[src/rtl/id_ex_stage.sv]
// id_ex_stage
//   ID/EX pipeline register with load-use hazard detection for a 16-register,
//   16-bit, 5-stage pipeline. Captures decoded operands and control from ID
//   and inserts a one-cycle bubble when a load in EX feeds the instruction
//   in ID.
//
// Parameters
//   DATA_W  operand / immediate width
//   REG_W   register specifier width (R0 is hardwired zero)
//   CTRL_W  opaque EX/MEM/WB control bundle width
//
// Ports
//   clk, rst              rising-edge clock, asynchronous active-high reset
//   if_id_*               decoded instruction fields presented by ID
//   flush                 taken branch/jump in EX; kill the ID instruction
//   stall                 combinational; hold PC and IF/ID this cycle
//   id_ex_*               registered fields driven into EX / forwarding unit
//   stall_count           (HAZARD_STATS_EN only) saturating stall-cycle count
//   flush_count           (HAZARD_STATS_EN only) saturating flush-cycle count
//
// Optional feature
//   Define HAZARD_STATS_EN to add the stall_count / flush_count outputs.
module id_ex_stage #(
  parameter int DATA_W = 16,
  parameter int REG_W  = 4,
  parameter int CTRL_W = 8
) (
  input  logic                     clk,
  input  logic                     rst,
  input  logic                     if_id_valid,
  input  logic [REG_W-1:0]         if_id_rs,
  input  logic [REG_W-1:0]         if_id_rt,
  input  logic [REG_W-1:0]         if_id_rd,
  input  logic                     if_id_uses_rt,
  input  logic signed [DATA_W-1:0] if_id_rs_data,
  input  logic signed [DATA_W-1:0] if_id_rt_data,
  input  logic signed [DATA_W-1:0] if_id_imm,
  input  logic                     if_id_regwrite,
  input  logic                     if_id_memread,
  input  logic                     if_id_memwrite,
  input  logic [CTRL_W-1:0]        if_id_ctrl,
  input  logic                     flush,
  output logic                     stall,
  output logic                     id_ex_valid,
  output logic [REG_W-1:0]         id_ex_rs,
  output logic [REG_W-1:0]         id_ex_rt,
  output logic [REG_W-1:0]         id_ex_rd,
  output logic signed [DATA_W-1:0] id_ex_rs_data,
  output logic signed [DATA_W-1:0] id_ex_rt_data,
  output logic signed [DATA_W-1:0] id_ex_imm,
  output logic                     id_ex_regwrite,
  output logic                     id_ex_memread,
  output logic                     id_ex_memwrite,
  output logic [CTRL_W-1:0]        id_ex_ctrl
`ifdef HAZARD_STATS_EN
  ,
  output logic [15:0]              stall_count,
  output logic [15:0]              flush_count
`endif
);

  logic hazard;
  logic rs_match;
  logic rt_match;
  logic bubble;

  // Load in EX whose destination is read by the valid instruction in ID.
  // R0 is never written, so a load to R0 cannot create a dependency.
  always_comb begin
    rs_match = (id_ex_rd == if_id_rs);
    rt_match = if_id_uses_rt & (id_ex_rd == if_id_rt);
    hazard   = id_ex_memread & (id_ex_rd != '0) & if_id_valid & (rs_match | rt_match);
    stall    = hazard & ~flush;
    bubble   = flush | stall;
  end

  // ID -> EX boundary
  always_ff @(posedge clk or posedge rst) begin
    if (rst) begin
      id_ex_valid    <= 1'b0;
      id_ex_rs       <= '0;
      id_ex_rt       <= '0;
      id_ex_rd       <= '0;
      id_ex_rs_data  <= '0;
      id_ex_rt_data  <= '0;
      id_ex_imm      <= '0;
      id_ex_regwrite <= 1'b0;
      id_ex_memread  <= 1'b0;
      id_ex_memwrite <= 1'b0;
      id_ex_ctrl     <= '0;
    end else if (bubble) begin
      // Bubble: R0 specifiers and no side effects, so a stalled bubble can
      // never itself raise a hazard on the re-presented instruction.
      id_ex_valid    <= 1'b0;
      id_ex_rs       <= '0;
      id_ex_rt       <= '0;
      id_ex_rd       <= '0;
      id_ex_rs_data  <= '0;
      id_ex_rt_data  <= '0;
      id_ex_imm      <= '0;
      id_ex_regwrite <= 1'b0;
      id_ex_memread  <= 1'b0;
      id_ex_memwrite <= 1'b0;
      id_ex_ctrl     <= '0;
    end else begin
      id_ex_valid    <= if_id_valid;
      id_ex_rs       <= if_id_rs;
      id_ex_rt       <= if_id_rt;
      id_ex_rd       <= if_id_rd;
      id_ex_rs_data  <= if_id_rs_data;
      id_ex_rt_data  <= if_id_rt_data;
      id_ex_imm      <= if_id_imm;
      id_ex_regwrite <= if_id_regwrite & if_id_valid;
      id_ex_memread  <= if_id_memread & if_id_valid;
      id_ex_memwrite <= if_id_memwrite & if_id_valid;
      id_ex_ctrl     <= if_id_ctrl;
    end
  end

`ifdef HAZARD_STATS_EN
  function automatic logic [15:0] sat_inc(input logic [15:0] cnt);
    return (cnt == 16'hFFFF) ? cnt : cnt + 16'd1;
  endfunction

  always_ff @(posedge clk or posedge rst) begin
    if (rst) begin
      stall_count <= '0;
      flush_count <= '0;
    end else begin
      if (stall) stall_count <= sat_inc(stall_count);
      if (flush) flush_count <= sat_inc(flush_count);
    end
  end
`endif

endmodule

[config.mk]
export PLATFORM = asap7
export DESIGN_NAME = id_ex_stage
export DESIGN_NICKNAME = d
export VERILOG_FILES = /design/src/rtl/id_ex_stage.sv
export SDC_FILE = /design/constraint.sdc
export NUM_CORES = 1
export LEC_CHECK = 0
export ABC_AREA = 1
export BUFFER_PORTS_ARGS = -buffer_cell BUFx2_ASAP7_75t_R
export CAP_MARGIN = 20
export CORE_MARGIN = 1.2
export CORE_UTILIZATION = 46
export CORNER = BC
export DETAILED_ROUTE_END_ITERATION = 10
export GPL_TIMING_DRIVEN = 1
export PLACE_DENSITY = 0.78
export SLEW_MARGIN = 20
export SYNTH_ARGS = -nofsm -noshare
export SYNTH_HDL_FRONTEND = slang
export SYNTH_SLANG_ARGS = --single-unit
export TNS_END_PERCENT = 20
[constraint.sdc]
# times in ps, capacitances in fF
create_clock -name clk -period 180 [get_ports clk]
set_input_delay 36 -clock clk [delete_from_list [all_inputs] [get_ports clk]]
set_output_delay 36 -clock clk [all_outputs]
set_load 0.5 [all_outputs]
[asap7_excerpts/config.mk]
# Some lines of asap7/config.mk
# The design's config.mk overrides what is set with ?=.
export DONT_USE_CELLS          = *x1p*_ASAP7* *xp*_ASAP7*
export DONT_USE_CELLS          += SDF* ICG*
export IO_PLACER_H             ?= M4
export IO_PLACER_V             ?= M5
export PLACE_DENSITY ?= 0.60
export MIN_ROUTING_LAYER       ?= M2
export MIN_CLK_ROUTING_LAYER   ?= M4
export MAX_ROUTING_LAYER       ?= M7
[asap7_excerpts/tech.lef]
# Some lines of asap7/lef/asap7_tech_1x_201209.lef
LAYER M1
  TYPE ROUTING ;
  DIRECTION VERTICAL ;
  PITCH 0.036 ;
  WIDTH 0.018 ;
END M1
LAYER M2
  TYPE ROUTING ;
  DIRECTION HORIZONTAL ;
  WIDTH 0.018 ;
  PITCH 0.045 0.036 ;
END M2
LAYER M3
  TYPE ROUTING ;
  DIRECTION VERTICAL ;
  PITCH 0.036 ;
  WIDTH 0.018 ;
END M3
LAYER M4
  TYPE ROUTING ;
  DIRECTION HORIZONTAL ;
  PITCH 0.048 ;
  WIDTH 0.024 ;
END M4
LAYER M5
  TYPE ROUTING ;
  DIRECTION VERTICAL ;
  PITCH 0.048 ;
  WIDTH 0.024 ;
END M5
LAYER M6
  TYPE ROUTING ;
  DIRECTION HORIZONTAL ;
  PITCH 0.064 ;
  WIDTH 0.032 ;
END M6
LAYER M7
  TYPE ROUTING ;
  DIRECTION VERTICAL ;
  PITCH 0.064 ;
  WIDTH 0.032 ;
  TYPE ROUTING ;
  DIRECTION VERTICAL ;
END M7
# Some lines of asap7/lef/asap7sc7p5t_28_R_1x_220121a.lef
SITE asap7sc7p5t
  CLASS CORE ;
  SIZE 0.054 BY 0.270 ;
END asap7sc7p5t
[asap7_excerpts/setRC.tcl]
# Some lines of asap7/setRC.tcl
# Resistance in kohm and capacitance in fF, per um of wire. Final timing uses extracted values instead.
set_layer_rc -layer M2 -resistance 4.62311E-02 -capacitance 1.84542E-01
set_layer_rc -layer M3 -resistance 3.63251E-02 -capacitance 1.53955E-01
set_layer_rc -layer M4 -resistance 2.03083E-02 -capacitance 1.89434E-01
set_layer_rc -layer M5 -resistance 1.93005E-02 -capacitance 1.71593E-01
set_layer_rc -layer M6 -resistance 1.18619E-02 -capacitance 1.76146E-01
set_layer_rc -layer M7 -resistance 1.25311E-02 -capacitance 1.47030E-01
set_wire_rc -signal -resistance 3.23151E-02 -capacitance 1.73323E-01
set_wire_rc -clock -resistance 5.13971E-02 -capacitance 1.44549E-01
[asap7_excerpts/cells.lib]
/* Excerpt of the cell library that the flow read, with its values unchanged. It holds, for a
   selection of cell families, the type with the most instances after synthesis of run 1. It also
   covers part of the worst setup path after layout of run 1. Delay tables are given for some arcs
   of that path. Further tables are examples, with their first few index points only. Units and
   nominal conditions, the same in each file, are given once. Everything else is left out. */
/* asap7/lib/NLDM/asap7sc7p5t_AO_RVT_FF_nldm_211120.lib.gz */
library (asap7sc7p5t_AO_RVT_FF_nldm_211120) {
  delay_model : table_lookup;
  capacitive_load_unit (1,ff);
  leakage_power_unit : "1pW";
  time_unit : "1ps";
  voltage_unit : "1V";
  input_threshold_pct_fall : 50;
  input_threshold_pct_rise : 50;
  nom_temperature : 0;
  nom_voltage : 0.77;
  output_threshold_pct_fall : 50;
  output_threshold_pct_rise : 50;
  slew_lower_threshold_pct_fall : 10;
  slew_lower_threshold_pct_rise : 10;
  slew_upper_threshold_pct_fall : 90;
  slew_upper_threshold_pct_rise : 90;
  operating_conditions (PVT_0P77V_0C) {
    process : 1;
    temperature : 0;
    voltage : 0.77;
  }
  lu_table_template (delay_template_7x7_x1) {
    variable_1 : input_net_transition;
    variable_2 : total_output_net_capacitance;
  }
  cell (AOI21x1_ASAP7_75t_R) {
    area : 0.11664;
    pin (Y) {
      direction : output;
      function : "(!A1 * !B) + (!A2 * !B)";
      timing () {
        related_pin : "A2";
        timing_sense : negative_unate;
        timing_type : combinational;
        cell_rise (delay_template_7x7_x1) {
          index_1 ("5, 10, 20, 40, 80, 160, 320");
          index_2 ("0.36, 0.72, 1.44, 2.88, 5.76, 11.52, 23.04");
          values ( \
            "6.61904, 7.57595, 9.43794, 13.1391, 20.4504, 35.0378, 64.2007", \
            "7.76555, 8.77546, 10.6628, 14.3608, 21.6687, 36.3202, 65.4578", \
            "9.39493, 10.5845, 12.7651, 16.7629, 24.143, 38.7732, 67.8957", \
            "11.7534, 13.1869, 15.8286, 20.4805, 28.7235, 43.594, 72.5818", \
            "15.2158, 17.0023, 20.3459, 26.1667, 36.0269, 52.7429, 82.5106", \
            "20.6427, 22.9044, 27.1395, 34.3163, 46.5634, 66.3428, 100.886", \
            "29.273, 32.1719, 37.6842, 47.0505, 62.379, 87.3435, 128.041" \
          );
        }
      }
    }
    pin (A1) {
      direction : input;
      capacitance : 1.23979;
      rise_capacitance : 1.22328;
      fall_capacitance : 1.23979;
    }
    pin (A2) {
      direction : input;
      capacitance : 1.08977;
      rise_capacitance : 1.08884;
      fall_capacitance : 1.08977;
    }
    pin (B) {
      direction : input;
      capacitance : 1.24162;
      rise_capacitance : 1.24162;
      fall_capacitance : 1.23913;
    }
  }
}
/* asap7/lib/NLDM/asap7sc7p5t_INVBUF_RVT_FF_nldm_220122.lib.gz */
library (asap7sc7p5t_INVBUF_RVT_FF_nldm_211120) {
  cell (BUFx12f_ASAP7_75t_R) {
    area : 0.26244;
    leakage_power () {
      value : 521.86;
    }
    pin (Y) {
      direction : output;
      function : "A";
    }
    pin (A) {
      direction : input;
      capacitance : 2.60175;
      rise_capacitance : 2.60175;
      fall_capacitance : 2.59691;
    }
  }
  cell (INVx1_ASAP7_75t_R) {
    area : 0.04374;
    leakage_power () {
      value : 32.6162;
    }
    pin (Y) {
      direction : output;
      function : "!A";
    }
    pin (A) {
      direction : input;
      capacitance : 0.683716;
      rise_capacitance : 0.683678;
      fall_capacitance : 0.683716;
    }
  }
}
/* asap7/lib/NLDM/asap7sc7p5t_SIMPLE_RVT_FF_nldm_211120.lib.gz */
library (asap7sc7p5t_SIMPLE_RVT_FF_nldm_250407) {
  lu_table_template (delay_template_7x7) {
    variable_1 : input_net_transition;
    variable_2 : total_output_net_capacitance;
  }
  cell (NAND3x1_ASAP7_75t_R) {
    area : 0.16038;
    pin (Y) {
      direction : output;
      function : "(!A) + (!B) + (!C)";
      timing () {
        related_pin : "B";
        timing_sense : negative_unate;
        timing_type : combinational;
        cell_fall (delay_template_7x7) {
          index_1 ("5, 10, 20, 40, 80, 160, 320");
          index_2 ("0.72, 1.44, 2.88, 5.76, 11.52, 23.04, 46.08");
          values ( \
            "6.46489, 7.92245, 10.7867, 16.4619, 27.7854, 50.3906, 95.598", \
            "7.39257, 9.00735, 11.9068, 17.6037, 28.9277, 51.5575, 96.7517", \
            "8.5827, 10.4548, 13.7875, 19.7356, 31.0854, 53.7185, 98.9277", \
            "9.99631, 12.3912, 16.458, 23.3216, 35.3422, 58.007, 103.246", \
            "10.968, 14.2238, 19.666, 28.327, 42.36, 66.5594, 111.866", \
            "10.3277, 14.9019, 22.3271, 34.0246, 52.087, 80.522, 128.941", \
            "6.11377, 12.363, 22.4742, 38.4342, 62.6784, 99.2801, 156.794" \
          );
        }
      }
    }
    pin (A) {
      direction : input;
      capacitance : 1.42068;
      rise_capacitance : 1.41627;
      fall_capacitance : 1.42068;
    }
    pin (B) {
      direction : input;
      capacitance : 1.38196;
      rise_capacitance : 1.38196;
      fall_capacitance : 1.33708;
    }
    pin (C) {
      direction : input;
      capacitance : 1.33341;
      rise_capacitance : 1.33341;
      fall_capacitance : 1.28371;
    }
  }
  cell (NOR3x1_ASAP7_75t_R) {
    area : 0.16038;
    cell_leakage_power : 48.4867;
    leakage_power () {
      value : 48.4867;
    }
    pin (Y) {
      direction : output;
      function : "(!A * !B * !C)";
    }
    pin (A) {
      direction : input;
      capacitance : 1.43523;
      rise_capacitance : 1.43523;
      fall_capacitance : 1.43052;
    }
    pin (B) {
      direction : input;
      capacitance : 1.39649;
      rise_capacitance : 1.34722;
      fall_capacitance : 1.39649;
    }
    pin (C) {
      direction : input;
      capacitance : 1.3572;
      rise_capacitance : 1.30257;
      fall_capacitance : 1.3572;
    }
  }
}
/* asap7/lib/NLDM/asap7sc7p5t_SEQ_RVT_FF_nldm_220123.lib */
library (asap7sc7p5t_SEQ_RVT_FF_nldm_220123) {
  lu_table_template (delay_template_7x7) {
    variable_1 : input_net_transition;
    variable_2 : total_output_net_capacitance;
  }
  power_lut_template (passive_power_template_7x1) {
    variable_1 : input_transition_time;
  }
  cell (DFFASRHQNx1_ASAP7_75t_R) {
    area : 0.37908;
    leakage_power () {
      value : 190.671;
    }
    pin (QN) {
      direction : output;
      function : "IQN";
      timing () {
        related_pin : "CLK";
        timing_sense : non_unate;
        timing_type : rising_edge;
        cell_rise (delay_template_7x7) {
          index_1 ("5, 10, 20, 40, 80, 160, 320");
          index_2 ("0.72, 1.44, 2.88, 5.76, 11.52, 23.04, 46.08");
          values ( \
            "36.9439, 40.4758, 46.3054, 55.9834, 72.4464, 103.23, 163.707", \
            "38.459, 42.001, 47.8334, 57.5094, 74.0094, 104.727, 165.441", \
            "41.1668, 44.7092, 50.5411, 60.2201, 76.7139, 107.432, 168.159", \
            "45.1073, 48.6359, 54.4694, 64.1477, 80.6348, 111.372, 172.001", \
            "50.24, 53.786, 59.6159, 69.2883, 85.7843, 116.456, 177.253", \
            "56.9003, 60.432, 66.263, 75.9417, 92.3965, 123.158, 183.723", \
            "64.9872, 68.507, 74.3301, 83.9773, 100.474, 131.281, 191.669" \
          );
        }
      }
    }
    pin (CLK) {
      direction : input;
      capacitance : 0.503152;
      rise_capacitance : 0.503152;
      fall_capacitance : 0.502958;
      internal_power () {
        when : "(!D * !RESETN * !SETN * !QN)";
        rise_power (passive_power_template_7x1) {
          index_1 ("5, 10, 20");
          values ( \
            "0.3345, 0.32966, 0.324972" \
          );
        }
      }
    }
    pin (D) {
      direction : input;
      capacitance : 0.623429;
      rise_capacitance : 0.623429;
      fall_capacitance : 0.620511;
    }
    pin (RESETN) {
      direction : input;
      capacitance : 0.802909;
      rise_capacitance : 0.802909;
      fall_capacitance : 0.800303;
    }
    pin (SETN) {
      direction : input;
      capacitance : 1.16446;
      rise_capacitance : 1.16211;
      fall_capacitance : 1.16446;
    }
    ff (IQN,IQNN) {
      clear : "!SETN";
      clocked_on : "CLK";
      next_state : "!D";
      preset : "!RESETN";
    }
  }
}
# The excerpt's cells in the synthesized netlist of run 1
synth_cell_usage:
  columns: ["cell_type", "count", "total_area_um2"]
  rows:
  - ["INVx1", 144, 6.299]
  - ["DFFASRHQNx1", 72, 27.294]
  - ["NOR3x1", 63, 10.104]
  - ["BUFx12f", 7, 1.837]
  - ["AOI21x1", 2, 0.233]
  - ["NAND3x1", 1, 0.160]
  - ["other types (13)", 38, 5.468]
  - ["total", 327, 51.394]

# Slew, load and delay along the final worst setup path of run 1
# Loads are pin plus wire capacitance. Wire resistance can move a delay away from a plain table lookup.
layout_path_start:
  path_type: "register -> output"
  launch_clk_at_ps: 45.3
layout_arcs:
  columns: ["cell_type", "pins", "edges", "input_wire_delay_ps", "input_transition_ps", "load_cap_fF", "arc_delay_ps"]
  rows:
  - ["DFFASRHQNx1", "CLK to QN", "rise to rise", 0.0, 25.3, 2.95, 51.8]
  - ["XNOR2x2", "A to Y", "rise to fall", 0.2, 28.0, 1.26, 29.2]
  - ["NOR2x1", "A to Y", "fall to rise", 0.1, 8.3, 1.52, 9.8]
  - ["NAND3x1", "B to Y", "rise to fall", 0.1, 12.7, 1.17, 8.7]
  - ["AOI21x1", "A2 to Y", "fall to rise", 0.1, 12.0, 1.58, 11.4]
  - ["BUFx2", "A to Y", "rise to rise", 0.1, 15.1, 1.60, 15.9]
layout_path_end:
  arrival_ps: 173.0
  t_required_ps: 144.0
  setup_slack_ps: -29.0

==> out/results.ini, run 1 <==
[status]
outcome = finished with violations
violations = negative setup slack

[setup_path]
cp_max_fo = 3
critical_path_class = register to primary output
cp.arrival_ps = 173
reg2reg_slack_ps = -22
reg2reg_from = id_ex_rd[3]
end_kind = primary output
critPathRequiredTime_ps = 144
r2r_end = id_ex_rs_data[4]
critPathLaunchType = register
ff2ff_path_depth = 9

[routing]
routed_wl_um = 1020
vias = 3368
vias_per_cell = 5.08
ant_nets = 0
route.detailed.drc = 0
first_iter_violations = 44
wl_per_cell_um = 1.54
drtPass1Iterations = 2

[die]
die_area_um2 = 168
coreArea_um2 = 107
die_x_um = 13.0
start_util_pct = 47.8
dieHeight_um = 13.0
rows = 38
ios = 149

[clocking]
clkLatencyLatePin_ps = 45
cts_sinks = 72
htreeDepth = 3
cts_buffers = 9
cts_tree = done
clk_path_buf_depth = 2
cts_root_buffer = BUFx2
clkSlewWorstSetupHoldPaths_ps = 25

[synth]
syn_avg_cell_area_um2 = 0.157
yosysMostFrequentCell = INVx1
synth_comb_area_leader = simple AND/OR/NAND/NOR gates
synth_area_um2 = 51.4
synth-simple-area-share_pct = 26.6
postSynthCellCount = 327
synth_xor_area_share_pct = 2.18
seq_area_frac_synth_pct = 53.1
netlist.area_leader.share_pct = 53.1
synth_compound_area_share_pct = 0.454
synth-async-reset-ratio_pct = 100
synth_top_flop_cell = DFFASRHQNx1
synthTopCellsByArea = DFFASRHQNx1 53%, NOR3x1 20%, INVx1 12%
synth_seq_cells = 72
ys_top_cells_by_count = 144 x INVx1, 72 x DFFASRHQNx1, 63 x NOR3x1
synthDistinctLibCells = 19
synthAdderAreaFrac_pct = 0
synth_top_area_cell = DFFASRHQNx1
synth_warnings = 1

[layout]
antennaDiodeCount = 0
nets = 658
layout-area-overhead-vs-synth_pct = 44.2
drive_above_1_share_pct = 40.0

[sta]
rsz0062_at_grt = yes
worstMarginPinSlew_ps = 113
period_minus_slack_ps = 209
fin_skew_ps = 4.32
period_share_pct = 116
worst_slack_ps = -29.0
setup_violations = 73
whs_ps = 3.43
hold_viol = 0
max_freq_ghz = 4.78
slew_viol_final = 0
relSlewSlack_pct = 64.7

[power_and_ir_drop]
p_total_mw = 1.16
leakage_nw = 34.0
vdd_drop_max_v = 0.00732
power.density_nw_per_um2 = 15600

[min_path]
min_delay_worst_endpoint = id_ex_ctrl[2]
whs_path_depth = 3
worstHoldStart = if_id_ctrl[2]
min_path_type = input pin to register

[grt]
grt_pass1_vias = 3357
grt_max_degree = 73
grt_overflow = 0
grt_pass1_wl_um = 1540
grtUsageTotal_pct = 7.32

[placed_design]
port_buffers = 148
gp_congestion = 0.542
place_hpwl_um = 782

[flow_run]
cap_viol_max_count = 0

[layout by cell type, fill, tap and decap left out, drive strengths merged]
master,count
NOR2,5
DFFASRHQN,72
TIEHI,72
XOR2,1
BUF,205
NAND3,1
NAND2,5
NOR3,71
OR4,1
AOI21,2
INV,146
XNOR2,6
[per-layer routing]
| layer | up-vias | routed length [um] | GRT usage, % |
|---|---|---|---|
| M1 | 1320 | - | - |
| M2 | 1719 | 320 | 13.9 |
| M3 | 241 | 464 | 13.8 |
| M4 | 88 | 158 | 4.91 |
| M5 | 0 | 79 | 3.95 |
| M6 | 0 | 0 | 0 |
| M7 | - | 0 | 0 |
[area by class of cell]
cell class / instances / area [um^2]
well taps: 76 / 2.22
repair buffers: 189 / 16.7
multi-input cells: 92 / 16.4
inverters: 146 / 6.43
flip-flops and latches: 72 / 27.3
tie cells: 72 / 3.15
fillers: 524 / 33.4
clock buffers: 16 / 1.95
[worst max-delay path by stage]
stage | slack (ps) | to | cells past startpoint | from
2_1_floorplan | -4 | stall | 6 | id_ex_rd[2]
3_3_place_gp | 0.2 | id_ex_imm[14] | 6 | id_ex_rd[2]
3_5_place_dp | -1 | id_ex_rt_data[0] | 6 | id_ex_rd[0]
4_1_cts | -31 | stall | 5 | id_ex_rd[3]
5_1_grt | -38 | stall | 5 | id_ex_rd[3]
6_report | -29 | stall | 5 | id_ex_rd[2]
[sequential cells by signal, indices dropped and copies added (netlist names)]
signal          count
id_ex_rs            4
id_ex_regwrite      1
id_ex_memread       1
id_ex_memwrite      1
id_ex_valid         1
id_ex_imm          16
id_ex_ctrl          8
id_ex_rt_data      16
id_ex_rd            4
id_ex_rt            4
id_ex_rs_data      16
[where the power goes]
group / switching (mW) / internal, mW
clock network: 0.199 / 0.260
logic: 0.120 / 0.118
registers: 0.0111 / 0.448
[critical path, cell delays in order (launching register included)]
cell,delay [ps]
DFFASRHQNx1,52
XNOR2x2,29
NOR2x1,10
NAND3x1,9
AOI21x1,11
BUFx2,16
[stage by stage]
stage	utilization (%)	cell area, um^2	setup TNS [ps]	worst slack, ps	std cells
finish	68.9	74.1	-1224	-29.0	663
global route	68.9	74.1	-1705	-37.9	663
CTS	65.0	69.9	-747	-30.7	640
detailed placement	62.3	67.0	-7.13	-1.25	619
global placement	62.3	67.0	0	0.160	619
floorplan	-	54.5	-4.11	-4.11	398
[kinds of logic after synthesis]
logic type / after synthesis
buffers and inverters: 162
and+or+nand+nor: 83
DFF: 72
xor gates and xnor gates: 7
AOI/OAI and AO/OA: 2
other: 1
[repair_timing]
item                                   in CTS  in global routing
gates cloned                                2                  4
endpoints found under the hold margin       1                 17
hold buffers                                1                 17
setup endpoints to repair                  55                 73
setup buffers                               2                  3
resized for setup                           0                 29
pin swaps                                   2                  4
(Power assumes the default switching activity.)
==> run 2, diff against run 1 <==
==> constraint.sdc (replaced) <==
# times in ps, capacitances in fF
create_clock -name clk -period 180 [get_ports clk]
set_input_delay 18 -clock clk [delete_from_list [all_inputs] [get_ports clk]]
set_output_delay 18 -clock clk [all_outputs]
set_load 0.5 [all_outputs]
==> out/results.ini, run 2 (synthesized netlist as in run 1, its figures left out) <==
[die]
coreArea_um2 = 107
start_util_pct = 47.8
rows = 38
ios = 149
die_x_um = 13.0
die_area_um2 = 168
dieHeight_um = 13.0

[power_and_ir_drop]
comb_power_share_pct = 25.6
power.density_nw_per_um2 = 14400
switching_share_pct = 30.6
p_sw_mw = 0.364
pwr-share-seq_pct = 38.6
leakage_nw = 38.2
vdd_drop_max_v = 0.00732
power.share.clock_pct = 35.9
p_int_mw = 0.826

[setup_path]
r2r_end = id_ex_imm[12]
cpMaxStageDelayCell = DFFASRHQNx1
cp_common_cell = BUFx6f
crit_chain = INVx1 > OR4x1 > NAND2x1 > AOI21x1 > BUFx6f > BUFx6f
critPathRequiredTime_ps = 162
critPathLaunchType = register
slowest_delay_ps = 53
end_kind = primary output
critical_path_class = register to primary output
cp_max_fo = 3
ff2ff_path_depth = 9
reg2reg_from = id_ex_rd[2]
cp.arrival_ps = 192
reg2reg_slack_ps = -30

[placed_design]
gp_congestion = 0.520
place_area_um2 = 67.0
dp_cells = 622
place_hpwl_um = 792
port_buffers = 148
dp_slack_ps = -5.71

[clocking]
clk_path_buf_depth = 2
cts_sinks = 72
cts_root_buffer = BUFx2
cts_buffers = 9
cts_tree = done
clkSlewWorstSetupHoldPaths_ps = 27
clkLatencyLatePin_ps = 46
htreeDepth = 3

[sta]
period_share_pct = 117
setup_violations = 73
relSlewSlack_pct = 48.1
worstMarginPinSlew_ps = 166
worst_slack_ps = -29.7
max_freq_ghz = 4.77
period_minus_slack_ps = 210
slew_viol_final = 0
hold_viol = 0
fin_skew_ps = 4.24
rsz0062_at_grt = yes
tns_ps = -1525

[grt]
grt_overflow = 0
grt_max_degree = 38
grt_pass1_wl_um = 1840
grtUsageTotal_pct = 8.77
grt_pass1_vias = 4042

[flow_run]
cap_viol_max_count = 0

[min_path]
min_path_type = input pin to register
min_delay_worst_endpoint = id_ex_rt[2]
whs_path_depth = 4
worstHoldStart = if_id_rt[2]

[routing]
vias = 3994
routed_wl_um = 1240
wl_m2_um = 351
ant_nets = 0
wl_per_cell_um = 1.57
route.detailed.drc = 0
routed-wl-m3_um = 661
drtPass1Iterations = 4
wl_m4_um = 133
first_iter_violations = 28
vias_per_cell = 5.04

[layout]
nets = 787
final_cell_area_um2 = 82.5
layout-area-overhead-vs-synth_pct = 60.5
final_common_cell = BUFx2
n_fill_cell = 442
drive_above_1_share_pct = 50.7
top_regs = id_ex_imm: 16 flops, id_ex_rs_data: 16 flops, id_ex_rt_data: 16 flops
layout.cells.non_filler = 792
layout_common_cells = 296 x BUFx2, 143 x INVx1, 72 x DFFASRHQNx1, 72 x TIEHIx1, 54 x NOR3x1
antennaDiodeCount = 0

[status]
violations = negative setup slack
outcome = finished with violations

-- run 2: repair_timing --
| action | in CTS | in global routing |
|---|---|---|
| setup buffers | 5 | 5 |
| cloned | 1 | 2 |
| pin swaps | 2 | 1 |
| hold buffers | 130 | 11 |
| setup endpoints to repair | 72 | 73 |
| hold endpoints to repair | 92 | 7 |
| gates resized for setup | 11 | 13 |
-- run 2: power groups by stage --
stage	sequential (mW)	clock [mW]	combinational [mW]
floorplan	0.472	0	0.133
CTS	0.459	0.431	0.286
global route	0.460	0.448	0.320
finish	0.459	0.427	0.304
detailed placement	0.472	0	0.222
global placement	0.471	0	0.219
-- run 2: area by class of cell --
cell class	instances	area, um^2	share of cell area (%)
flip-flops and latches	72	27.3	33.1
repair buffers	318	25.4	30.8
multi-input cells	92	16.2	19.7
inverters	146	6.43	7.80
tie cells	72	3.15	3.82
well taps	76	2.22	2.69
clock buffers	13	1.53	1.86
clock inverters	3	0.233	0.283
-- run 2: per-stage QoR --
step	hold WS [ps]	utilization, %	power, mW
3_5_place_dp	34.7	62.3	0.694
5_1_grt	0.268	76.7	1.23
6_report	2.73	76.7	1.19
2_1_floorplan	21.8	-	0.605
4_1_cts	-12.9	73.7	1.18
3_3_place_gp	34.2	62.3	0.690
-- run 2: routing by layer --
layer	global-route usage [%]	part of all wire, %	up-vias
M7	0	0	-
M6	0	0	0
M5	4.69	7.8	0
M4	3.81	11	102
M3	19.6	53	254
M2	14.8	28	2059
M1	-	-	1579
-- run 2: worst max-delay path, delay by kind of cell, from the launching register on --
family / cells / cell delay [ps]
DFF: 1 / 53
and+or+nand+nor: 2 / 41
buffers and inverters: 3 / 39
AOI/OAI and AO/OA: 1 / 11
-- run 2: how the worst max path moves through the flow --
| stage | start | end | slack, ps | cells past startpoint |
|---|---|---|---|---|
| after CTS | id_ex_rd[3] | stall | -28 | 6 |
| after detailed placement | id_ex_rd[1] | id_ex_rd[1] | -6 | 7 |
| after floorplan | id_ex_rd[1] | id_ex_rd[0] | 8 | 7 |
| after global routing | id_ex_rd[2] | stall | -37 | 6 |
| final | id_ex_rd[2] | stall | -30 | 6 |
| after global placement | id_ex_rd[1] | id_ex_rd[2] | -0.6 | 7 |
==> run 3, diff against run 2 <==
- PLACE_DENSITY: 0.78 -> 0.87
==> out/results.ini, run 3 (synthesized netlist as in run 1, its figures left out) <==
[placed_design]
dp_slack_ps = 1.96
gp_congestion = 0.530
port_buffers = 148
place_hpwl_um = 794
dp_cells = 622
place_area_um2 = 66.8

[routing]
vias_per_cell = 5.04
vias = 3951
first_iter_violations = 35
routed_wl_um = 1250
ant_nets = 0
drtPass1Iterations = 3
route.detailed.drc = 0
wl_per_cell_um = 1.59

[layout]
layout.cells.non_filler = 784
drive_above_1_share_pct = 49.3
top_regs = id_ex_imm: 16 flops, id_ex_rs_data: 16 flops, id_ex_rt_data: 16 flops
antennaDiodeCount = 0
final_util_pct = 75.3
final_common_cell = BUFx2
nets = 779
final_cell_area_um2 = 80.9
layout-area-overhead-vs-synth_pct = 57.4
layout_common_cells = 296 x BUFx2, 143 x INVx1, 72 x DFFASRHQNx1, 72 x TIEHIx1, 60 x NOR3x1

[status]
outcome = finished with violations
violations = negative setup slack

[clocking]
cts_tree = done
clk_path_buf_depth = 2
htreeDepth = 3
cts_root_buffer = BUFx2
cts_buffers = 9
clkLatencyLatePin_ps = 47
clkSlewWorstSetupHoldPaths_ps = 28
cts_sinks = 72

[flow_run]
cap_viol_max_count = 0

[setup_path]
critical_path_class = register to primary output
crit_chain = INVx1 > OR4x1 > NAND2x1 > AOI21x1 > BUFx6f > BUFx6f
end_kind = primary output
critPathLaunchType = register
cp_max_fo = 3
ff2ff_path_depth = 9
slowest_delay_ps = 53
reg2reg_slack_ps = -27
cp_common_cell = BUFx6f
r2r_end = id_ex_rt_data[11]
crit_buf_inv = 3
cpMaxStageDelayCell = DFFASRHQNx1
critPathRequiredTime_ps = 162
crit_family = flip-flops
path_depth = 6
reg2reg_from = id_ex_rd[0]
cp.arrival_ps = 190

[power_and_ir_drop]
vdd_drop_max_v = 0.00665
leakage_nw = 37.0
power.density_nw_per_um2 = 14600

[sta]
worstMarginPinSlew_ps = 173
period_share_pct = 116
relSlewSlack_pct = 45.8
fin_skew_ps = 4.57
hold_viol = 0
tns_ps = -1355
period_minus_slack_ps = 208
slew_viol_final = 0
setup_violations = 71
rsz0062_at_grt = yes
worst_slack_ps = -28.1
max_freq_ghz = 4.81

[die]
dieHeight_um = 13.0
die_x_um = 13.0
die_area_um2 = 168
start_util_pct = 47.8
rows = 38
ios = 149
coreArea_um2 = 107

[min_path]
min_path_type = input pin to register
min_delay_worst_endpoint = id_ex_rt[0]
worstHoldStart = if_id_rt[0]
whs_path_depth = 4

[grt]
grt_pass1_wl_um = 1930
grt_pass1_vias = 4195
grt_overflow = 0
grt_max_degree = 46
grtUsageTotal_pct = 9.16

run 3: changes by cell type in the layout (fill, tap and decap cells not counted), sizes merged:
| cell | change |
|---|---|
| BUF | -8 |
run 3: how the worst max path moves through the flow:
stage | startpoint | to | slack, ps
2_1_floorplan | id_ex_rd[1] | id_ex_rd[0] | 8
3_3_place_gp | id_ex_rd[1] | id_ex_rs_data[10] | 4
3_5_place_dp | id_ex_rd[1] | id_ex_rs_data[11] | 2
4_1_cts | id_ex_rd[3] | stall | -28
5_1_grt | id_ex_rd[2] | stall | -35
6_report | id_ex_rd[0] | stall | -28
run 3: final cells by class:
cell class	instances	area, um^2
Sequential cell	72	27.3
Fill cell	462	26.6
Timing Repair Buffer	310	24.6
Multi-Input combinational cell	92	15.4
Inverter	146	6.43
Tie cell	72	3.15
Tap cell	76	2.22
Clock buffer	13	1.53
Clock inverter	3	0.233
run 3: per-layer routing:
| metal | global-route usage (%) | wire length, um | up-vias |
|---|---|---|---|
| M7 | 0 | 0 | - |
| M6 | 0 | 0 | 0 |
| M5 | 4.66 | 86 | 0 |
| M4 | 3.50 | 138 | 93 |
| M3 | 21.3 | 681 | 268 |
| M2 | 15.1 | 339 | 2024 |
| M1 | - | - | 1566 |
run 3: worst reg2reg max path, stage delays in order (launching register included):
cell and delay, ps:
DFFASRHQNx1 53, INVx1 14, OR4x1 29, NAND2x1 11
AOI21x1 10, BUFx6f 15, BUFx3 16, BUFx12f 16
BUFx12f 17, NOR3x1 11
run 3: repair_timing:
item / CTS / global route
gates cloned: 0 / 1
setup buffers: 2 / 2
resized for setup: 7 / 18
hold buffers: 130 / 11
pin swaps: 3 / 1
endpoints found under the hold margin: 90 / 7
setup endpoints to repair: 27 / 73
run 3: metrics by stage:
| stage | power [mW] | hold WS [ps] |
|---|---|---|
| 2_1_floorplan | 0.605 | 21.8 |
| 3_3_place_gp | 0.689 | 33.7 |
| 3_5_place_dp | 0.692 | 33.7 |
| 4_1_cts | 1.17 | -14.0 |
| 5_1_grt | 1.22 | 0.0991 |
| 6_report | 1.18 | 1.77 |
run 3: power by group:
group | switching, mW | internal (mW)
registers | 0.0116 | 0.447
clock network | 0.215 | 0.213
logic | 0.136 | 0.160
total | 0.362 | 0.821
